**src/rtl/half_adder.sv**
```systemverilog
// half_adder: WIDTH independent half-adder lanes.
// - sum/carry are purely combinational from a and b.
// - sum_q/carry_q/out_valid hold a one-cycle registered copy of accepted operands.
// - carry_cnt counts accepted cycles with at least one carrying lane and saturates at all-ones.
// Optional build macro HA_SELFCHECK_EN adds the err_sticky output and a registered
// consistency checker on the registered result.
// All registered state uses a synchronous active-high reset (rst).

module half_adder #(
    parameter int unsigned WIDTH = 1,
    parameter int unsigned CNT_W = 16
) (
    input  logic             clk,
    input  logic             rst,
    input  logic [WIDTH-1:0] a,
    input  logic [WIDTH-1:0] b,
    input  logic             in_valid,
    output logic [WIDTH-1:0] sum,
    output logic [WIDTH-1:0] carry,
    output logic [WIDTH-1:0] sum_q,
    output logic [WIDTH-1:0] carry_q,
    output logic             out_valid,
    output logic [CNT_W-1:0] carry_cnt,
    output logic             cnt_sat
`ifdef HA_SELFCHECK_EN
    ,
    output logic             err_sticky
`endif
);

    // Combinational lane results.
    logic [WIDTH-1:0] w_sum;
    logic [WIDTH-1:0] w_carry;
    logic             w_any_carry;
    logic             w_cnt_max;
    logic             w_cnt_inc;

    // Registered state.
    logic [WIDTH-1:0] r_sum;
    logic [WIDTH-1:0] r_carry;
    logic             r_valid;
    logic [CNT_W-1:0] r_cnt;

    assign w_sum       = a ^ b;
    assign w_carry     = a & b;
    assign w_any_carry = |w_carry;
    assign w_cnt_max   = (r_cnt == {CNT_W{1'b1}});
    // Increment only on accepted carrying cycles, and never past all-ones.
    assign w_cnt_inc   = in_valid & w_any_carry & ~w_cnt_max;

    assign sum       = w_sum;
    assign carry     = w_carry;
    assign sum_q     = r_sum;
    assign carry_q   = r_carry;
    assign out_valid = r_valid;
    assign carry_cnt = r_cnt;
    assign cnt_sat   = w_cnt_max;

    // Result registers: capture on accepted cycles, otherwise hold; valid always tracks in_valid.
    always_ff @(posedge clk) begin
        if (rst) begin
            r_sum   <= '0;
            r_carry <= '0;
            r_valid <= 1'b0;
        end else begin
            r_valid <= in_valid;
            if (in_valid) begin
                r_sum   <= w_sum;
                r_carry <= w_carry;
            end
        end
    end

    // Saturating carry-event counter.
    always_ff @(posedge clk) begin
        if (rst) begin
            r_cnt <= '0;
        end else if (w_cnt_inc) begin
            r_cnt <= r_cnt + CNT_W'(1);
        end
    end

`ifdef HA_SELFCHECK_EN
    // Operand copies that the registered result is checked against.
    logic [WIDTH-1:0] r_a;
    logic [WIDTH-1:0] r_b;
    logic [WIDTH-1:0] w_lane_bad;
    logic             r_err;

    assign err_sticky = r_err;

    // Capture operands alongside the registered result so both describe the same cycle.
    always_ff @(posedge clk) begin
        if (rst) begin
            r_a <= '0;
            r_b <= '0;
        end else if (in_valid) begin
            r_a <= a;
            r_b <= b;
        end
    end

    // Per lane, the 2-bit value {carry_q, sum_q} must equal a_q + b_q.
    always_comb begin
        w_lane_bad = '0;
        for (int i = 0; i < int'(WIDTH); i++) begin
            w_lane_bad[i] = ({r_carry[i], r_sum[i]} != ({1'b0, r_a[i]} + {1'b0, r_b[i]}));
        end
    end

    // Sticky error flag, cleared only by reset.
    always_ff @(posedge clk) begin
        if (rst) begin
            r_err <= 1'b0;
        end else if (r_valid && (|w_lane_bad)) begin
            r_err <= 1'b1;
        end
    end
`endif

endmodule

```
**config.mk**
```make
export PLATFORM = asap7
export DESIGN_NAME = half_adder
export DESIGN_NICKNAME = d
export VERILOG_FILES = /design/src/rtl/half_adder.sv
export SDC_FILE = /design/constraint.sdc
export NUM_CORES = 1
export LEC_CHECK = 0
export BUFFER_PORTS_ARGS = -buffer_cell BUFx2_ASAP7_75t_R
export CAP_MARGIN = 20
export CELL_PAD_IN_SITES_DETAIL_PLACEMENT = 1
export CELL_PAD_IN_SITES_GLOBAL_PLACEMENT = 2
export CORE_ASPECT_RATIO = 1.4
export CORE_MARGIN = 1
export CORE_UTILIZATION = 33
export CORNER = WC
export CTS_CLUSTER_SIZE = 12
export DETAILED_ROUTE_END_ITERATION = 7
export PLACE_DENSITY_LB_ADDON = 0.1
export SYNTH_ARGS = -nofsm -noshare
export SYNTH_HDL_FRONTEND = slang
export SYNTH_SLANG_ARGS = --single-unit
```
**constraint.sdc**
```tcl
# times in ps, capacitances in fF
create_clock -name clk -period 440 [get_ports clk]
set_input_delay 44 -clock clk [delete_from_list [all_inputs] [get_ports clk]]
set_output_delay 44 -clock clk [all_outputs]
set_load 2 [all_outputs]
```
**asap7_excerpts/config.mk**
```make
# Some lines of asap7/config.mk
# A value set with ?= is a default, which the design's own settings replace.
export DONT_USE_CELLS          = *x1p*_ASAP7* *xp*_ASAP7*
export DONT_USE_CELLS          += SDF* ICG*
export IO_PLACER_H             ?= M4
export IO_PLACER_V             ?= M5
export MIN_ROUTING_LAYER       ?= M2
export MIN_CLK_ROUTING_LAYER   ?= M4
export MAX_ROUTING_LAYER       ?= M7
```
**asap7_excerpts/tech.lef**
```lef
# Some lines of asap7/lef/asap7_tech_1x_201209.lef
LAYER M2
  TYPE ROUTING ;
  DIRECTION HORIZONTAL ;
  WIDTH 0.018 ;
  PITCH 0.045 0.036 ;
END M2
LAYER M3
  TYPE ROUTING ;
  DIRECTION VERTICAL ;
  PITCH 0.036 ;
  WIDTH 0.018 ;
END M3
LAYER M4
  TYPE ROUTING ;
  DIRECTION HORIZONTAL ;
  PITCH 0.048 ;
  WIDTH 0.024 ;
END M4
LAYER M5
  TYPE ROUTING ;
  DIRECTION VERTICAL ;
  PITCH 0.048 ;
  WIDTH 0.024 ;
END M5
LAYER M6
  TYPE ROUTING ;
  DIRECTION HORIZONTAL ;
  PITCH 0.064 ;
  WIDTH 0.032 ;
END M6
LAYER M7
  TYPE ROUTING ;
  DIRECTION VERTICAL ;
  PITCH 0.064 ;
  WIDTH 0.032 ;
  TYPE ROUTING ;
  DIRECTION VERTICAL ;
END M7
# Some lines of asap7/lef/asap7sc7p5t_28_R_1x_220121a.lef
SITE asap7sc7p5t
  CLASS CORE ;
  SIZE 0.054 BY 0.270 ;
END asap7sc7p5t
```
**asap7_excerpts/setRC.tcl**
```tcl
# Some lines of asap7/setRC.tcl
# kohm/um and fF/um, for estimates until the routed wires are extracted.
set_layer_rc -layer M2 -resistance 4.62311E-02 -capacitance 1.84542E-01
set_layer_rc -layer M3 -resistance 3.63251E-02 -capacitance 1.53955E-01
set_layer_rc -layer M4 -resistance 2.03083E-02 -capacitance 1.89434E-01
set_layer_rc -layer M5 -resistance 1.93005E-02 -capacitance 1.71593E-01
set_layer_rc -layer M6 -resistance 1.18619E-02 -capacitance 1.76146E-01
set_layer_rc -layer M7 -resistance 1.25311E-02 -capacitance 1.47030E-01
set_wire_rc -signal -resistance 3.23151E-02 -capacitance 1.73323E-01
set_wire_rc -clock -resistance 5.13971E-02 -capacitance 1.44549E-01
```
**asap7_excerpts/cells.lib**
```liberty
/* Parts of the Liberty data used for synthesis and timing (excerpt, values as in the source).
   Cells: for some kinds of gate, the type with the most instances after synthesis of run 1. Some
   cells of the worst setup path after layout of run 1 are included. Some of that path's arcs have
   their delay table, with only the index points near the path's slews and loads. Further tables are
   examples, with their first few index points only. Units and nominal conditions, the same in each
   file, are given once. Everything else is left out. */
/* asap7/lib/NLDM/asap7sc7p5t_INVBUF_RVT_SS_nldm_220122.lib.gz */
library (asap7sc7p5t_INVBUF_RVT_SS_nldm_211120) {
  delay_model : table_lookup;
  capacitive_load_unit (1,ff);
  leakage_power_unit : "1pW";
  time_unit : "1ps";
  voltage_unit : "1V";
  input_threshold_pct_fall : 50;
  input_threshold_pct_rise : 50;
  nom_temperature : 100;
  nom_voltage : 0.63;
  output_threshold_pct_fall : 50;
  output_threshold_pct_rise : 50;
  slew_lower_threshold_pct_fall : 10;
  slew_lower_threshold_pct_rise : 10;
  slew_upper_threshold_pct_fall : 90;
  slew_upper_threshold_pct_rise : 90;
  operating_conditions (PVT_0P63V_100C) {
    process : 1;
    temperature : 100;
    voltage : 0.63;
  }
  lu_table_template (delay_template_7x7_x1) {
    variable_1 : input_net_transition;
    variable_2 : total_output_net_capacitance;
  }
  cell (BUFx2_ASAP7_75t_R) {
    area : 0.0729;
    pin (Y) {
      direction : output;
      function : "A";
      max_capacitance : 92.16;
      timing () {
        related_pin : "A";
        timing_sense : positive_unate;
        timing_type : combinational;
        cell_rise (delay_template_7x7_x1) {
          index_1 ("10, 20, 40");
          index_2 ("1.44, 2.88");
          values ( \
            "26.3042, 31.6256", \
            "29.897, 35.1704", \
            "36.702, 41.9959" \
          );
        }
      }
    }
    pin (A) {
      direction : input;
      capacitance : 0.5065;
    }
  }
  cell (INVx1_ASAP7_75t_R) {
    area : 0.04374;
    leakage_power () {
      value : 707.158;
    }
    pin (Y) {
      direction : output;
      function : "!A";
      max_capacitance : 46.08;
    }
    pin (A) {
      direction : input;
      capacitance : 0.578766;
    }
  }
}
/* asap7/lib/NLDM/asap7sc7p5t_OA_RVT_SS_nldm_211120.lib.gz */
library (asap7sc7p5t_OA_RVT_SS_nldm_211120) {
  cell (OA211x2_ASAP7_75t_R) {
    area : 0.11664;
    leakage_power () {
      value : 2244.72;
    }
    pin (Y) {
      direction : output;
      function : "(A1 * B * C) + (A2 * B * C)";
      max_capacitance : 92.16;
    }
    pin (A1) {
      direction : input;
      capacitance : 0.452518;
    }
    pin (A2) {
      direction : input;
      capacitance : 0.481403;
    }
    pin (B) {
      direction : input;
      capacitance : 0.364942;
    }
    pin (C) {
      direction : input;
      capacitance : 0.375156;
    }
  }
}
/* asap7/lib/NLDM/asap7sc7p5t_SEQ_RVT_SS_nldm_220123.lib */
library (asap7sc7p5t_SEQ_RVT_SS_nldm_220123) {
  lu_table_template (delay_template_7x7) {
    variable_1 : input_net_transition;
    variable_2 : total_output_net_capacitance;
  }
  power_lut_template (passive_power_template_7x1) {
    variable_1 : input_transition_time;
  }
  cell (DFFHQNx1_ASAP7_75t_R) {
    area : 0.2916;
    leakage_power () {
      value : 3148.24;
    }
    pin (QN) {
      direction : output;
      function : "IQN";
      max_capacitance : 46.08;
      timing () {
        related_pin : "CLK";
        timing_sense : non_unate;
        timing_type : rising_edge;
        cell_fall (delay_template_7x7) {
          index_1 ("20, 40, 80");
          index_2 ("1.44, 2.88, 5.76");
          values ( \
            "82.6789, 95.7604, 114.813", \
            "89.5065, 102.591, 121.647", \
            "100.137, 113.216, 132.27" \
          );
        }
      }
    }
    pin (CLK) {
      direction : input;
      capacitance : 0.446638;
      internal_power () {
        when : "(!D * !QN)";
        fall_power (passive_power_template_7x1) {
          index_1 ("5, 10, 20");
          values ( \
            "0.451302, 0.449199, 0.445102" \
          );
        }
      }
    }
    pin (D) {
      direction : input;
      capacitance : 0.524726;
    }
    ff (IQN,IQNN) {
      clocked_on : "CLK";
      next_state : "!D";
    }
  }
}
/* asap7/lib/NLDM/asap7sc7p5t_SIMPLE_RVT_SS_nldm_211120.lib.gz */
library (asap7sc7p5t_SIMPLE_RVT_SS_nldm_211120) {
  lu_table_template (delay_template_7x7_x1) {
    variable_1 : input_net_transition;
    variable_2 : total_output_net_capacitance;
  }
  cell (AND2x2_ASAP7_75t_R) {
    area : 0.08748;
    leakage_power () {
      value : 2258.46;
    }
    pin (Y) {
      direction : output;
      function : "(A * B)";
      max_capacitance : 92.16;
      timing () {
        related_pin : "A";
        timing_sense : positive_unate;
        timing_type : combinational;
        cell_rise (delay_template_7x7_x1) {
          index_1 ("40, 80, 160");
          index_2 ("1.44, 2.88");
          values ( \
            "37.2507, 42.8406", \
            "44.7784, 50.621", \
            "55.4536, 61.563" \
          );
        }
      }
    }
    pin (A) {
      direction : input;
      capacitance : 0.447496;
    }
    pin (B) {
      direction : input;
      capacitance : 0.490388;
    }
  }
  cell (NOR2x1_ASAP7_75t_R) {
    area : 0.08748;
    pin (Y) {
      direction : output;
      function : "(!A * !B)";
      max_capacitance : 46.08;
      timing () {
        related_pin : "A";
        timing_sense : negative_unate;
        timing_type : combinational;
        cell_rise (delay_template_7x7_x1) {
          index_1 ("40, 80");
          index_2 ("1.44, 2.88");
          values ( \
            "27.9085, 37.6717", \
            "33.9783, 45.6601" \
          );
        }
      }
    }
    pin (A) {
      direction : input;
      capacitance : 0.940205;
    }
    pin (B) {
      direction : input;
      capacitance : 0.955654;
    }
  }
  cell (OR4x2_ASAP7_75t_R) {
    area : 0.11664;
    pin (Y) {
      direction : output;
      function : "(A) + (B) + (C) + (D)";
      max_capacitance : 92.16;
      timing () {
        related_pin : "D";
        timing_sense : positive_unate;
        timing_type : combinational;
        cell_fall (delay_template_7x7_x1) {
          index_1 ("40, 80, 160");
          index_2 ("1.44, 2.88, 5.76");
          values ( \
            "76.6052, 83.9316, 95.3649", \
            "82.3761, 89.707, 101.082", \
            "90.5438, 98.1968, 110.003" \
          );
        }
      }
    }
    pin (A) {
      direction : input;
      capacitance : 0.552405;
    }
    pin (B) {
      direction : input;
      capacitance : 0.507768;
    }
    pin (C) {
      direction : input;
      capacitance : 0.505396;
    }
    pin (D) {
      direction : input;
      capacitance : 0.523285;
    }
  }
}
```
### Use of the excerpt's cells after synthesis of run 1

Cells by type:

| cell | number | total area (µm²) |
|---|---|---|
| INVx1 | 24 | 1.050 |
| DFFHQNx1 | 19 | 5.540 |
| AND2x2 | 8 | 0.700 |
| OA211x2 | 5 | 0.583 |
| NOR2x1 | 5 | 0.437 |
| BUFx2 | 4 | 0.292 |
| OR4x2 | 3 | 0.350 |
| other types (17) | 45 | 4.928 |
| total | 113 | 13.880 |

### Cell delays on the worst setup path of the routed design of run 1

Loads are pin plus wire capacitance. Wire resistance can move a delay away from a plain table lookup.

| start of the path | value |
|---|---|
| kind | reg-to-output |
| clock arrival at the launching flip-flop | 68.1 ps |

Arc by arc:

| cell | pins | transitions | input wire delay (ps) | input slew (ps) | load capacitance (fF) | arc delay (ps) |
|---|---|---|---|---|---|---|
| DFFHQNx1 | CLK->QN | rise->fall | 0.0 | 52.9 | 2.93 | 106.3 |
| OR4x2 | D->Y | fall->fall | 0.1 | 55.7 | 5.09 | 94.7 |
| NOR2x1 | A->Y | fall->rise | 0.6 | 49.1 | 2.28 | 35.2 |
| AND2x2 | A->Y | rise->rise | 0.1 | 44.6 | 0.62 | 34.9 |
| BUFx2 | A->Y | rise->rise | 0.0 | 14.3 | 2.31 | 30.9 |

| end of the path | value |
|---|---|
| arrival time | 371.3 ps |
| data required time | 396.0 ps |
| setup slack | 24.7 ps |

==> impl_metrics.env, run 1 <==
export IMPL_status="finished clean"
export IMPL_pin_count=27
export IMPL_wirelength_um=269
export IMPL_first_iter_violations=17
export IMPL_die_width_um=7.481
export IMPL_area_growth_pct=28.05
export IMPL_arrival_ps=371
export IMPL_finalNetCount=151
export IMPL_hp_class="in2reg"
export IMPL_maxSlewViolCount=0
export IMPL_min_period_ps=415.3
export IMPL_cts_tree="built"
export IMPL_grt_pass1_vias=1097
export IMPL_fin_worst_skew_ps=7.552
export IMPL_synthCells=113
export IMPL_cpLargestDelayFamily="simple AND/OR/NAND/NOR gates"
export IMPL_cp_endpoint="cnt_sat"
export IMPL_r2r_start="carry_cnt[1]"
export IMPL_clk_latency_ps=68
export IMPL_die_y_um=9.673
export IMPL_die_area_sq_um=72.36
export IMPL_port_buffers=26
export IMPL_drc=0
export IMPL_grt_use_total_pct=4.804
export IMPL_crit_path_max_incr_delay_ps=106
export IMPL_cts_sinks=19
export IMPL_grt_setup_unrepaired="false"
export IMPL_cts_root_buffer="BUFx2"
export IMPL_cp_cell_sequence="OR4x2 -> NOR2x1 -> AND2x2 -> BUFx2"
export IMPL_first_pass_iters=2
export IMPL_place_gp_congestion=0.4767
export IMPL_synthDistinctLibCells=24
export IMPL_grt_pass1_wl_um=445
export IMPL_h_tree_depth=1
export IMPL_ys_warnings_count=1
export IMPL_cts_buffers=3
export IMPL_start_util_pct=33.66
export IMPL_vias_per_cell=5.035
export IMPL_crit_path_start_kind="register"
export IMPL_reg2reg_depth=5
export IMPL_power_density_nw_per_um2=3724
export IMPL_finalHoldWorstSlack_ps=12.72
export IMPL_fin_crit_sh_pct=94.39
export IMPL_drv_cap=0
export IMPL_syn_num_nets=118
export IMPL_rows=28
export IMPL_clk_pin_slew_worst_paths_ps=53
export IMPL_cts_setup_buffers=0
export IMPL_vias=1012
export IMPL_tightest_slew_ps=152.0
export IMPL_syn_avg_cell_area_sq_um=0.1228
export IMPL_crit_slowest_cell="DFFHQNx1"
export IMPL_critPathLaunch="carry_cnt[1]"
export IMPL_vdd_drop_max_uv=1444
export IMPL_grt_max_degree=16
export IMPL_core_sq_um=41.23
export IMPL_path_depth=4
export IMPL_drtAntennaViolNets=0
export IMPL_critPathMaxFanout=7
export IMPL_setup_violations=0
export IMPL_clockBufferDepth=2
export IMPL_grt_overflow=0
export IMPL_syn_area_sq_um=13.88
export IMPL_r2r_end="carry_cnt[11]"
export IMPL_critPathKind="reg2out"
export IMPL_hpwlAfterDp_um=216.2
export IMPL_ys_seq_area_share_pct=39.92
export IMPL_num_antenna_cells=0
export IMPL_wl_per_cell_um=1.338
export IMPL_slew_headroom_pct=52.49
export IMPL_fmax_ghz=2.408
export IMPL_end_kind="primary output"
export IMPL_tns_ps=0
export IMPL_drive_above_1_share_pct=46.90
export IMPL_ys_ff_latch=19
export IMPL_path_buf_inv=1
export IMPL_rrSetupSlack_ps=38
export IMPL_critPathRequiredTime_ps=396
export IMPL_p_leak_nw=235.8
export IMPL_hold_viol=0
## registers in the layout, summed over array words and instances (netlist names)
name / cells
out_valid: 1
carry_cnt: 16
sum_q: 1
carry_q: 1
## worst min-delay path, cell delays in order
cell and delay (ps):
BUFx2 19, BUFx2 32, AOI21x1 15
## how the worst min path moves through the flow
stage                          endpoint  from  cells after the start  slack (ps)
after floorplan           carry_cnt[15]   rst                      1          35
after global placement    carry_cnt[15]   rst                      2          75
after detailed placement  carry_cnt[15]   rst                      2          75
after CTS                 carry_cnt[15]   rst                      3          12
after global routing      carry_cnt[15]   rst                      3          13
final                     carry_cnt[15]   rst                      3          13
## timing repair
| action | CTS | global route |
|---|---|---|
| hold buffers | 1 | 0 |
| resized for setup | 0 | 0 |
| endpoints found under the hold margin | 1 | 0 |
## per-layer routing
layer / track usage, % / vias to the layer above / wire length, um / part of all wire (%)
M4: 1.337 / 16 / 12 / 4.5
M6: 0 / 0 / 0 / 0
M7: 0 / - / 0 / 0
M5: 2.552 / 0 / 16 / 5.9
M3: 9.868 / 35 / 133 / 49
M2: 9.625 / 530 / 107 / 40
M1: - / 431 / - / -
## synthesized netlist by cell type
cell type / n / share of area, %
NAND2x1: 1 / 0.63
INVx1: 24 / 7.6
AO221x1: 2 / 2.1
DFFHQNx1: 19 / 40
XOR2x2: 1 / 1.2
OR5x2: 1 / 0.95
OR4x1: 5 / 3.7
OR4x2: 3 / 2.5
AND3x1: 6 / 3.8
NAND3x1: 1 / 1.2
AND2x2: 8 / 5.0
OAI21x1: 4 / 3.4
OR2x2: 5 / 3.2
OR3x1: 5 / 3.2
AOI21x1: 2 / 1.7
OA21x2: 4 / 2.9
XNOR2x1: 1 / 1.3
AO21x1: 2 / 1.3
AO21x2: 1 / 0.74
OA211x2: 5 / 4.2
BUFx2: 4 / 2.1
XNOR2x2: 3 / 3.5
NOR2x1: 5 / 3.2
BUFx6f: 1 / 1.1
## where the power goes
| group | total [mW] | leakage, nW | internal (mW) | switching [mW] |
|---|---|---|---|---|
| registers | 0.0408 | 48.5 | 0.0405 | 0.000262 |
| logic | 0.00596 | 184 | 0.00282 | 0.00296 |
| clock network | 0.0194 | 3.77 | 0.00721 | 0.0122 |
| total | 0.0662 | 236 | 0.0505 | 0.0154 |
## final cells by class
cell class              instances  area, sq um
clock buffers                   4       0.2916
fillers                       311        23.46
inverters                      24        1.050
multi-input cells              65        6.853
flip-flops and latches         19        5.540
well taps                      56        1.633
repair buffers                 33        2.406
## cell usage in the layout (no fill, tap or decap), types with 4 or more instances in the layout
| cell type | Yosys | routed |
|---|---|---|
| OR3x1 | 5 | 5 |
| OR4x1 | 5 | 5 |
| OA21x2 | 4 | 4 |
| OAI21x1 | 4 | 4 |
| DFFHQNx1 | 19 | 19 |
| AND2x2 | 8 | 8 |
| AND3x1 | 6 | 6 |
| INVx1 | 24 | 24 |
| OA211x2 | 5 | 5 |
| NOR2x1 | 5 | 5 |
| OR2x2 | 5 | 5 |
| BUFx2 | 4 | 37 |
## kinds of logic after synthesis
logic type / Yosys count / share of synthesized area, %
buf+inv: 29 / 10.71
flops: 19 / 39.92
simple gates: 40 / 27.21
compound gates: 20 / 16.28
xor+xnor: 5 / 5.882
## stage by stage
step                power [mW]  setup slack [ps]  std cells  util (%)  area (sq um)
floorplan              0.04637             44.10        113         -         13.88
global placement       0.04850             49.90        196     42.22         17.41
detailed placement     0.04853             43.64        196     42.22         17.41
CTS                    0.06669             22.27        201     43.10         17.77
global route           0.06783             10.95        201     43.10         17.77
finish                 0.06619             24.67        201     43.10         17.77
(Power assumes the default switching activity.)
==> run 2, diff against run 1 <==
--- a/config.mk
+++ b/config.mk
@@ -11,8 +11,9 @@
 export CELL_PAD_IN_SITES_GLOBAL_PLACEMENT = 2
 export CORE_ASPECT_RATIO = 1.4
 export CORE_MARGIN = 1
-export CORE_UTILIZATION = 33
+export CORE_UTILIZATION = 34
 export CORNER = WC
+export CTS_BUF_LIST = BUFx4_ASAP7_75t_R
 export CTS_CLUSTER_SIZE = 12
 export DETAILED_ROUTE_END_ITERATION = 7
 export PLACE_DENSITY_LB_ADDON = 0.1
==> impl_metrics.env, run 2 (synthesized netlist as in run 1, its figures left out) <==
export IMPL_hpwlAfterDp_um=229.2
export IMPL_cts_root_buffer="BUFx4"
export IMPL_fin_crit_sh_pct=95.06
export IMPL_critPathLaunch="carry_cnt[1]"
export IMPL_finalHoldWorstSlack_ps=12.72
export IMPL_mostFrequentLayoutCells="BUFx2 (32), INVx1 (24), DFFHQNx1 (19)"
export IMPL_setup_violations=0
export IMPL_grt_setup_unrepaired="false"
export IMPL_cts_tree="built"
export IMPL_grt_max_degree=16
export IMPL_cpLargestDelayFamily="simple AND/OR/NAND/NOR gates"
export IMPL_post_cts_resized=0
export IMPL_r2r_start="carry_cnt[1]"
export IMPL_drc=0
export IMPL_m2_length_um=105
export IMPL_status="finished clean"
export IMPL_die_y_um=9.560
export IMPL_first_iter_violations=21
export IMPL_critPathKind="reg2out"
export IMPL_clk_pin_slew_worst_paths_ps=33
export IMPL_drv_cap=0
export IMPL_vias=1026
export IMPL_pin_count=27
export IMPL_p_leak_nw=237.1
export IMPL_port_buffers=26
export IMPL_grt_overflow=0
export IMPL_crit_path_max_incr_delay_ps=101
export IMPL_area_growth_pct=27.94
export IMPL_grt_pass1_vias=1088
export IMPL_core_sq_um=38.97
export IMPL_critPathMaxFanout=7
export IMPL_place_gp_congestion=0.5062
export IMPL_power_density_nw_per_um2=4057
export IMPL_min_period_ps=418.2
export IMPL_vias_per_cell=5.182
export IMPL_wl_m3_um=144
export IMPL_start_util_pct=35.62
export IMPL_finalNetCount=150
export IMPL_fin_worst_skew_ps=3.423
export IMPL_hp_class="in2reg"
export IMPL_drive_above_1_share_pct=46.53
export IMPL_die_width_um=7.400
export IMPL_rows=27
export IMPL_num_antenna_cells=0
export IMPL_hold_path_depth=2
export IMPL_cp_cell_sequence="OR4x2 -> NOR2x1 -> AND2x2 -> BUFx2"
export IMPL_total_power_mw=0.07205
export IMPL_clockBufferDepth=2
export IMPL_cts_sinks=19
export IMPL_path_depth=4
export IMPL_path_buf_inv=1
export IMPL_tightest_slew_ps=158.2
export IMPL_routed_top_layer="M5"
export IMPL_cts_buffers=3
export IMPL_fmax_ghz=2.391
export IMPL_tns_ps=0
export IMPL_largest_reg_flops=16
export IMPL_grt_pass1_wl_um=480
export IMPL_dr_wl_m4_um=21
export IMPL_clk_latency_ps=73
export IMPL_rrSetupSlack_ps=37
export IMPL_critPathRequiredTime_ps=396
export IMPL_r2r_end="carry_cnt[13]"
export IMPL_drtAntennaViolNets=0
export IMPL_grt_use_total_pct=5.421
export IMPL_end_kind="primary output"
export IMPL_final_common_cell="BUFx2"
export IMPL_vdd_drop_max_uv=1319
export IMPL_regArea_sq_um=5.540
export IMPL_maxSlewViolCount=0
export IMPL_num_fill_cells=283
export IMPL_crit_slowest_cell="DFFHQNx1"
export IMPL_die_area_sq_um=70.74
export IMPL_wirelength_um=285
export IMPL_first_pass_iters=2
export IMPL_wl_per_cell_um=1.439
export IMPL_slew_headroom_pct=50.57
export IMPL_multiInputGateArea_sq_um=6.853
export IMPL_hold_viol=0
export IMPL_h_tree_depth=1
export IMPL_reg2reg_depth=5
export IMPL_arrival_ps=374
export IMPL_crit_path_start_kind="register"
export IMPL_cp_endpoint="cnt_sat"
==> run 2: cell types whose count changed in the layout (fill, tap and decap cells not counted), sizes merged <==
cell and change:
BUF -1
==> run 2: worst min-delay path by stage <==
stage | start | endpoint
6_report | in_valid | out_valid
4_1_cts | in_valid | out_valid
3_3_place_gp | rst | carry_cnt[15]
3_5_place_dp | rst | carry_cnt[15]
5_1_grt | in_valid | out_valid
2_1_floorplan | rst | carry_cnt[15]
==> run 2: power by group <==
group	switching, mW	internal (mW)
logic	0.00300	0.00282
registers	0.000261	0.0407
clock network	0.0123	0.0128
==> run 2: repair_timing <==
action	in CTS	in global routing
endpoints found under the hold margin	1	0
setup buffers	0	0
hold buffers	1	0
setup endpoints to repair	0	0
==> run 2: worst reg2reg max path, stage by stage (launching register included) <==
cell and delay (ps):
DFFHQNx1 101, OR4x2 97, NOR2x1 37, AND3x1 72
AND3x1 50, OA21x2 31
==> run 2: final cells by class <==
type                            instances  area share [%]
Sequential cell                        19           31.20
Inverter                               24           5.911
Clock buffer                            4           2.299
Tap cell                               54           8.867
Multi-Input combinational cell         65           38.59
Timing Repair Buffer                   32           13.14
==> run 2: routing by layer <==
metal,global-route usage (%),up-vias
M1,-,430
M6,0,0
M3,11.22,37
M4,1.799,15
M2,10.80,544
M5,2.455,0
M7,0,-
==> run 2: stage by stage <==
stage	worst slack, ps	instances	util, %	area, sq um
5_1_grt	7.322	198	45.57	17.76
4_1_cts	17.36	198	45.57	17.76
3_5_place_dp	35.21	193	44.33	17.28
6_report	21.76	198	45.57	17.76
3_3_place_gp	36.11	193	44.33	17.28
2_1_floorplan	44.10	113	-	13.88
==> run 3, diff against run 2 <==
--- a/config.mk
+++ b/config.mk
@@ -11,7 +11,7 @@
 export CELL_PAD_IN_SITES_GLOBAL_PLACEMENT = 2
 export CORE_ASPECT_RATIO = 1.4
 export CORE_MARGIN = 1
-export CORE_UTILIZATION = 34
+export CORE_UTILIZATION = 31
 export CORNER = WC
 export CTS_BUF_LIST = BUFx4_ASAP7_75t_R
 export CTS_CLUSTER_SIZE = 12
==> constraint.sdc (replaced) <==
# times in ps, capacitances in fF
create_clock -name clk -period 360 [get_ports clk]
set_input_delay 36 -clock clk [delete_from_list [all_inputs] [get_ports clk]]
set_output_delay 36 -clock clk [all_outputs]
set_load 2 [all_outputs]
==> impl_metrics.env, run 3 (synthesized netlist as in run 1, its figures left out) <==
export IMPL_clk_latency_ps=73
export IMPL_die_y_um=9.917
export IMPL_wl_per_cell_um=1.354
export IMPL_wirelength_um=302
export IMPL_design_area_sq_um=20.02
export IMPL_fin_crit_sh_pct=108.3
export IMPL_slew_headroom_pct=49.04
export IMPL_cts_sinks=19
export IMPL_core_sq_um=43.97
export IMPL_dp_cells=213
export IMPL_finalHoldWorstSlack_ps=4.433
export IMPL_crit_path_max_incr_delay_ps=89
export IMPL_pin_count=27
export IMPL_cp_cell_sequence="OR4x2 -> BUFx6f -> OR4x2 -> OA21x2 -> OR3x1 -> INVx1"
export IMPL_violations="negative setup slack"
export IMPL_area_growth_pct=44.22
export IMPL_setup_violations=12
export IMPL_start_util_pct=31.56
export IMPL_grt_pass1_wl_um=497
export IMPL_grt_pass1_vias=1200
export IMPL_status="finished, violations left"
export IMPL_h_tree_depth=1
export IMPL_hold_viol=0
export IMPL_arrival_ps=446
export IMPL_cts_tree="built"
export IMPL_end_kind="register"
export IMPL_tns_ps=-157.2
export IMPL_fin_worst_skew_ps=3.391
export IMPL_critPathMaxFanout=4
export IMPL_cts_root_buffer="BUFx4"
export IMPL_drtAntennaViolNets=0
export IMPL_dr_wl_m4_um=14
export IMPL_critPathKind="reg2reg"
export IMPL_drv_cap=0
export IMPL_first_iter_violations=4
export IMPL_finalNetCount=171
export IMPL_grt_use_total_pct=5.057
export IMPL_tightest_slew_ps=163.1
export IMPL_grt_setup_unrepaired="true"
export IMPL_hpwlAfterDp_um=239.5
export IMPL_rows=29
export IMPL_clockBufferDepth=2
export IMPL_fmax_ghz=2.564
export IMPL_grt_overflow=0
export IMPL_finalNonFillerCells=223
export IMPL_min_period_ps=390.0
export IMPL_final_common_cell="BUFx2"
export IMPL_preCtsSetupSlack_ps=-16.94
export IMPL_p_leak_nw=299.1
export IMPL_setup_slack_ps=-29.96
export IMPL_clk_pin_slew_worst_paths_ps=33
export IMPL_drc=0
export IMPL_cts_buffers=3
export IMPL_grt_max_degree=16
export IMPL_finalCoreUtilization_pct=45.52
export IMPL_num_antenna_cells=0
export IMPL_largest_reg_flops=16
export IMPL_port_buffers=26
export IMPL_crit_path_start_kind="register"
export IMPL_drive_above_1_share_pct=55.15
export IMPL_wl_m3_um=164
export IMPL_placedInstanceArea_sq_um=18.69
export IMPL_power_density_nw_per_um2=4437
export IMPL_rrSetupSlack_ps=-30
export IMPL_die_area_sq_um=75.91
export IMPL_m2_length_um=111
export IMPL_crit_slowest_cell="OR4x2"
export IMPL_die_width_um=7.655
export IMPL_crit_path_frequent_cell="OR4x2"
export IMPL_critPathRequiredTime_ps=416
export IMPL_mostFrequentLayoutCells="BUFx2 (44), INVx1 (24), DFFHQNx1 (19)"
export IMPL_maxSlewViolCount=0
export IMPL_first_pass_iters=2
export IMPL_vias=1126
export IMPL_hp_class="in2reg"
export IMPL_place_gp_congestion=0.4835
export IMPL_total_power_mw=0.08882
export IMPL_vdd_drop_max_uv=2225
export IMPL_vias_per_cell=5.049
-- run 3: changes by cell type in the layout (fill, tap and decap cells not counted), sizes merged --
cell  before  now
BUF       36   57
-- run 3: worst max-delay path: cells and delay by family (launching register included) --
kind	cells	cell delay, ps
buf+inv	2	51
flops	1	85
simple gates	3	199
compound gates	1	39
-- run 3: final timing paths --
check	from	endpoint	cells past startpoint
worst max register to register	carry_cnt[1]	carry_cnt[7]	6
worst min register to register	carry_cnt[15]	carry_cnt[15]	2
worst max-delay path	carry_cnt[1]	carry_cnt[7]	6
worst min-delay path	in_valid	out_valid	2
-- run 3: timing repair --
| item | CTS | global route |
|---|---|---|
| setup buffers | 3 | 2 |
| hold endpoints to repair | 1 | 0 |
| gates resized for setup | 9 | 2 |
| endpoints found under the setup margin | 11 | 17 |
| hold buffers | 1 | 0 |
| pin swaps | 11 | 3 |
-- run 3: final cells by class --
class	count	area (sq um)
Fill cell	332	23.95
Multi-Input combinational cell	65	7.100
Sequential cell	19	5.540
Timing Repair Buffer	53	4.228
Tap cell	58	1.691
Inverter	24	1.050
Clock buffer	4	0.4082
-- run 3: per-layer routing --
metal	up-vias	GRT usage, %	part of all wire, %
M1	471	-	-
M2	599	9.104	37
M3	40	11.55	54
M4	16	1.529	4.6
M5	0	2.060	4.0
M6	0	0	0
M7	-	0	0
-- run 3: report_power, final --
part / internal, mW / switching [mW] / total [mW]
Sequential: 0.0497 / 0.000245 / 0.0500
Clock: 0.0156 / 0.0152 / 0.0309
Combinational: 0.00383 / 0.00387 / 0.00794
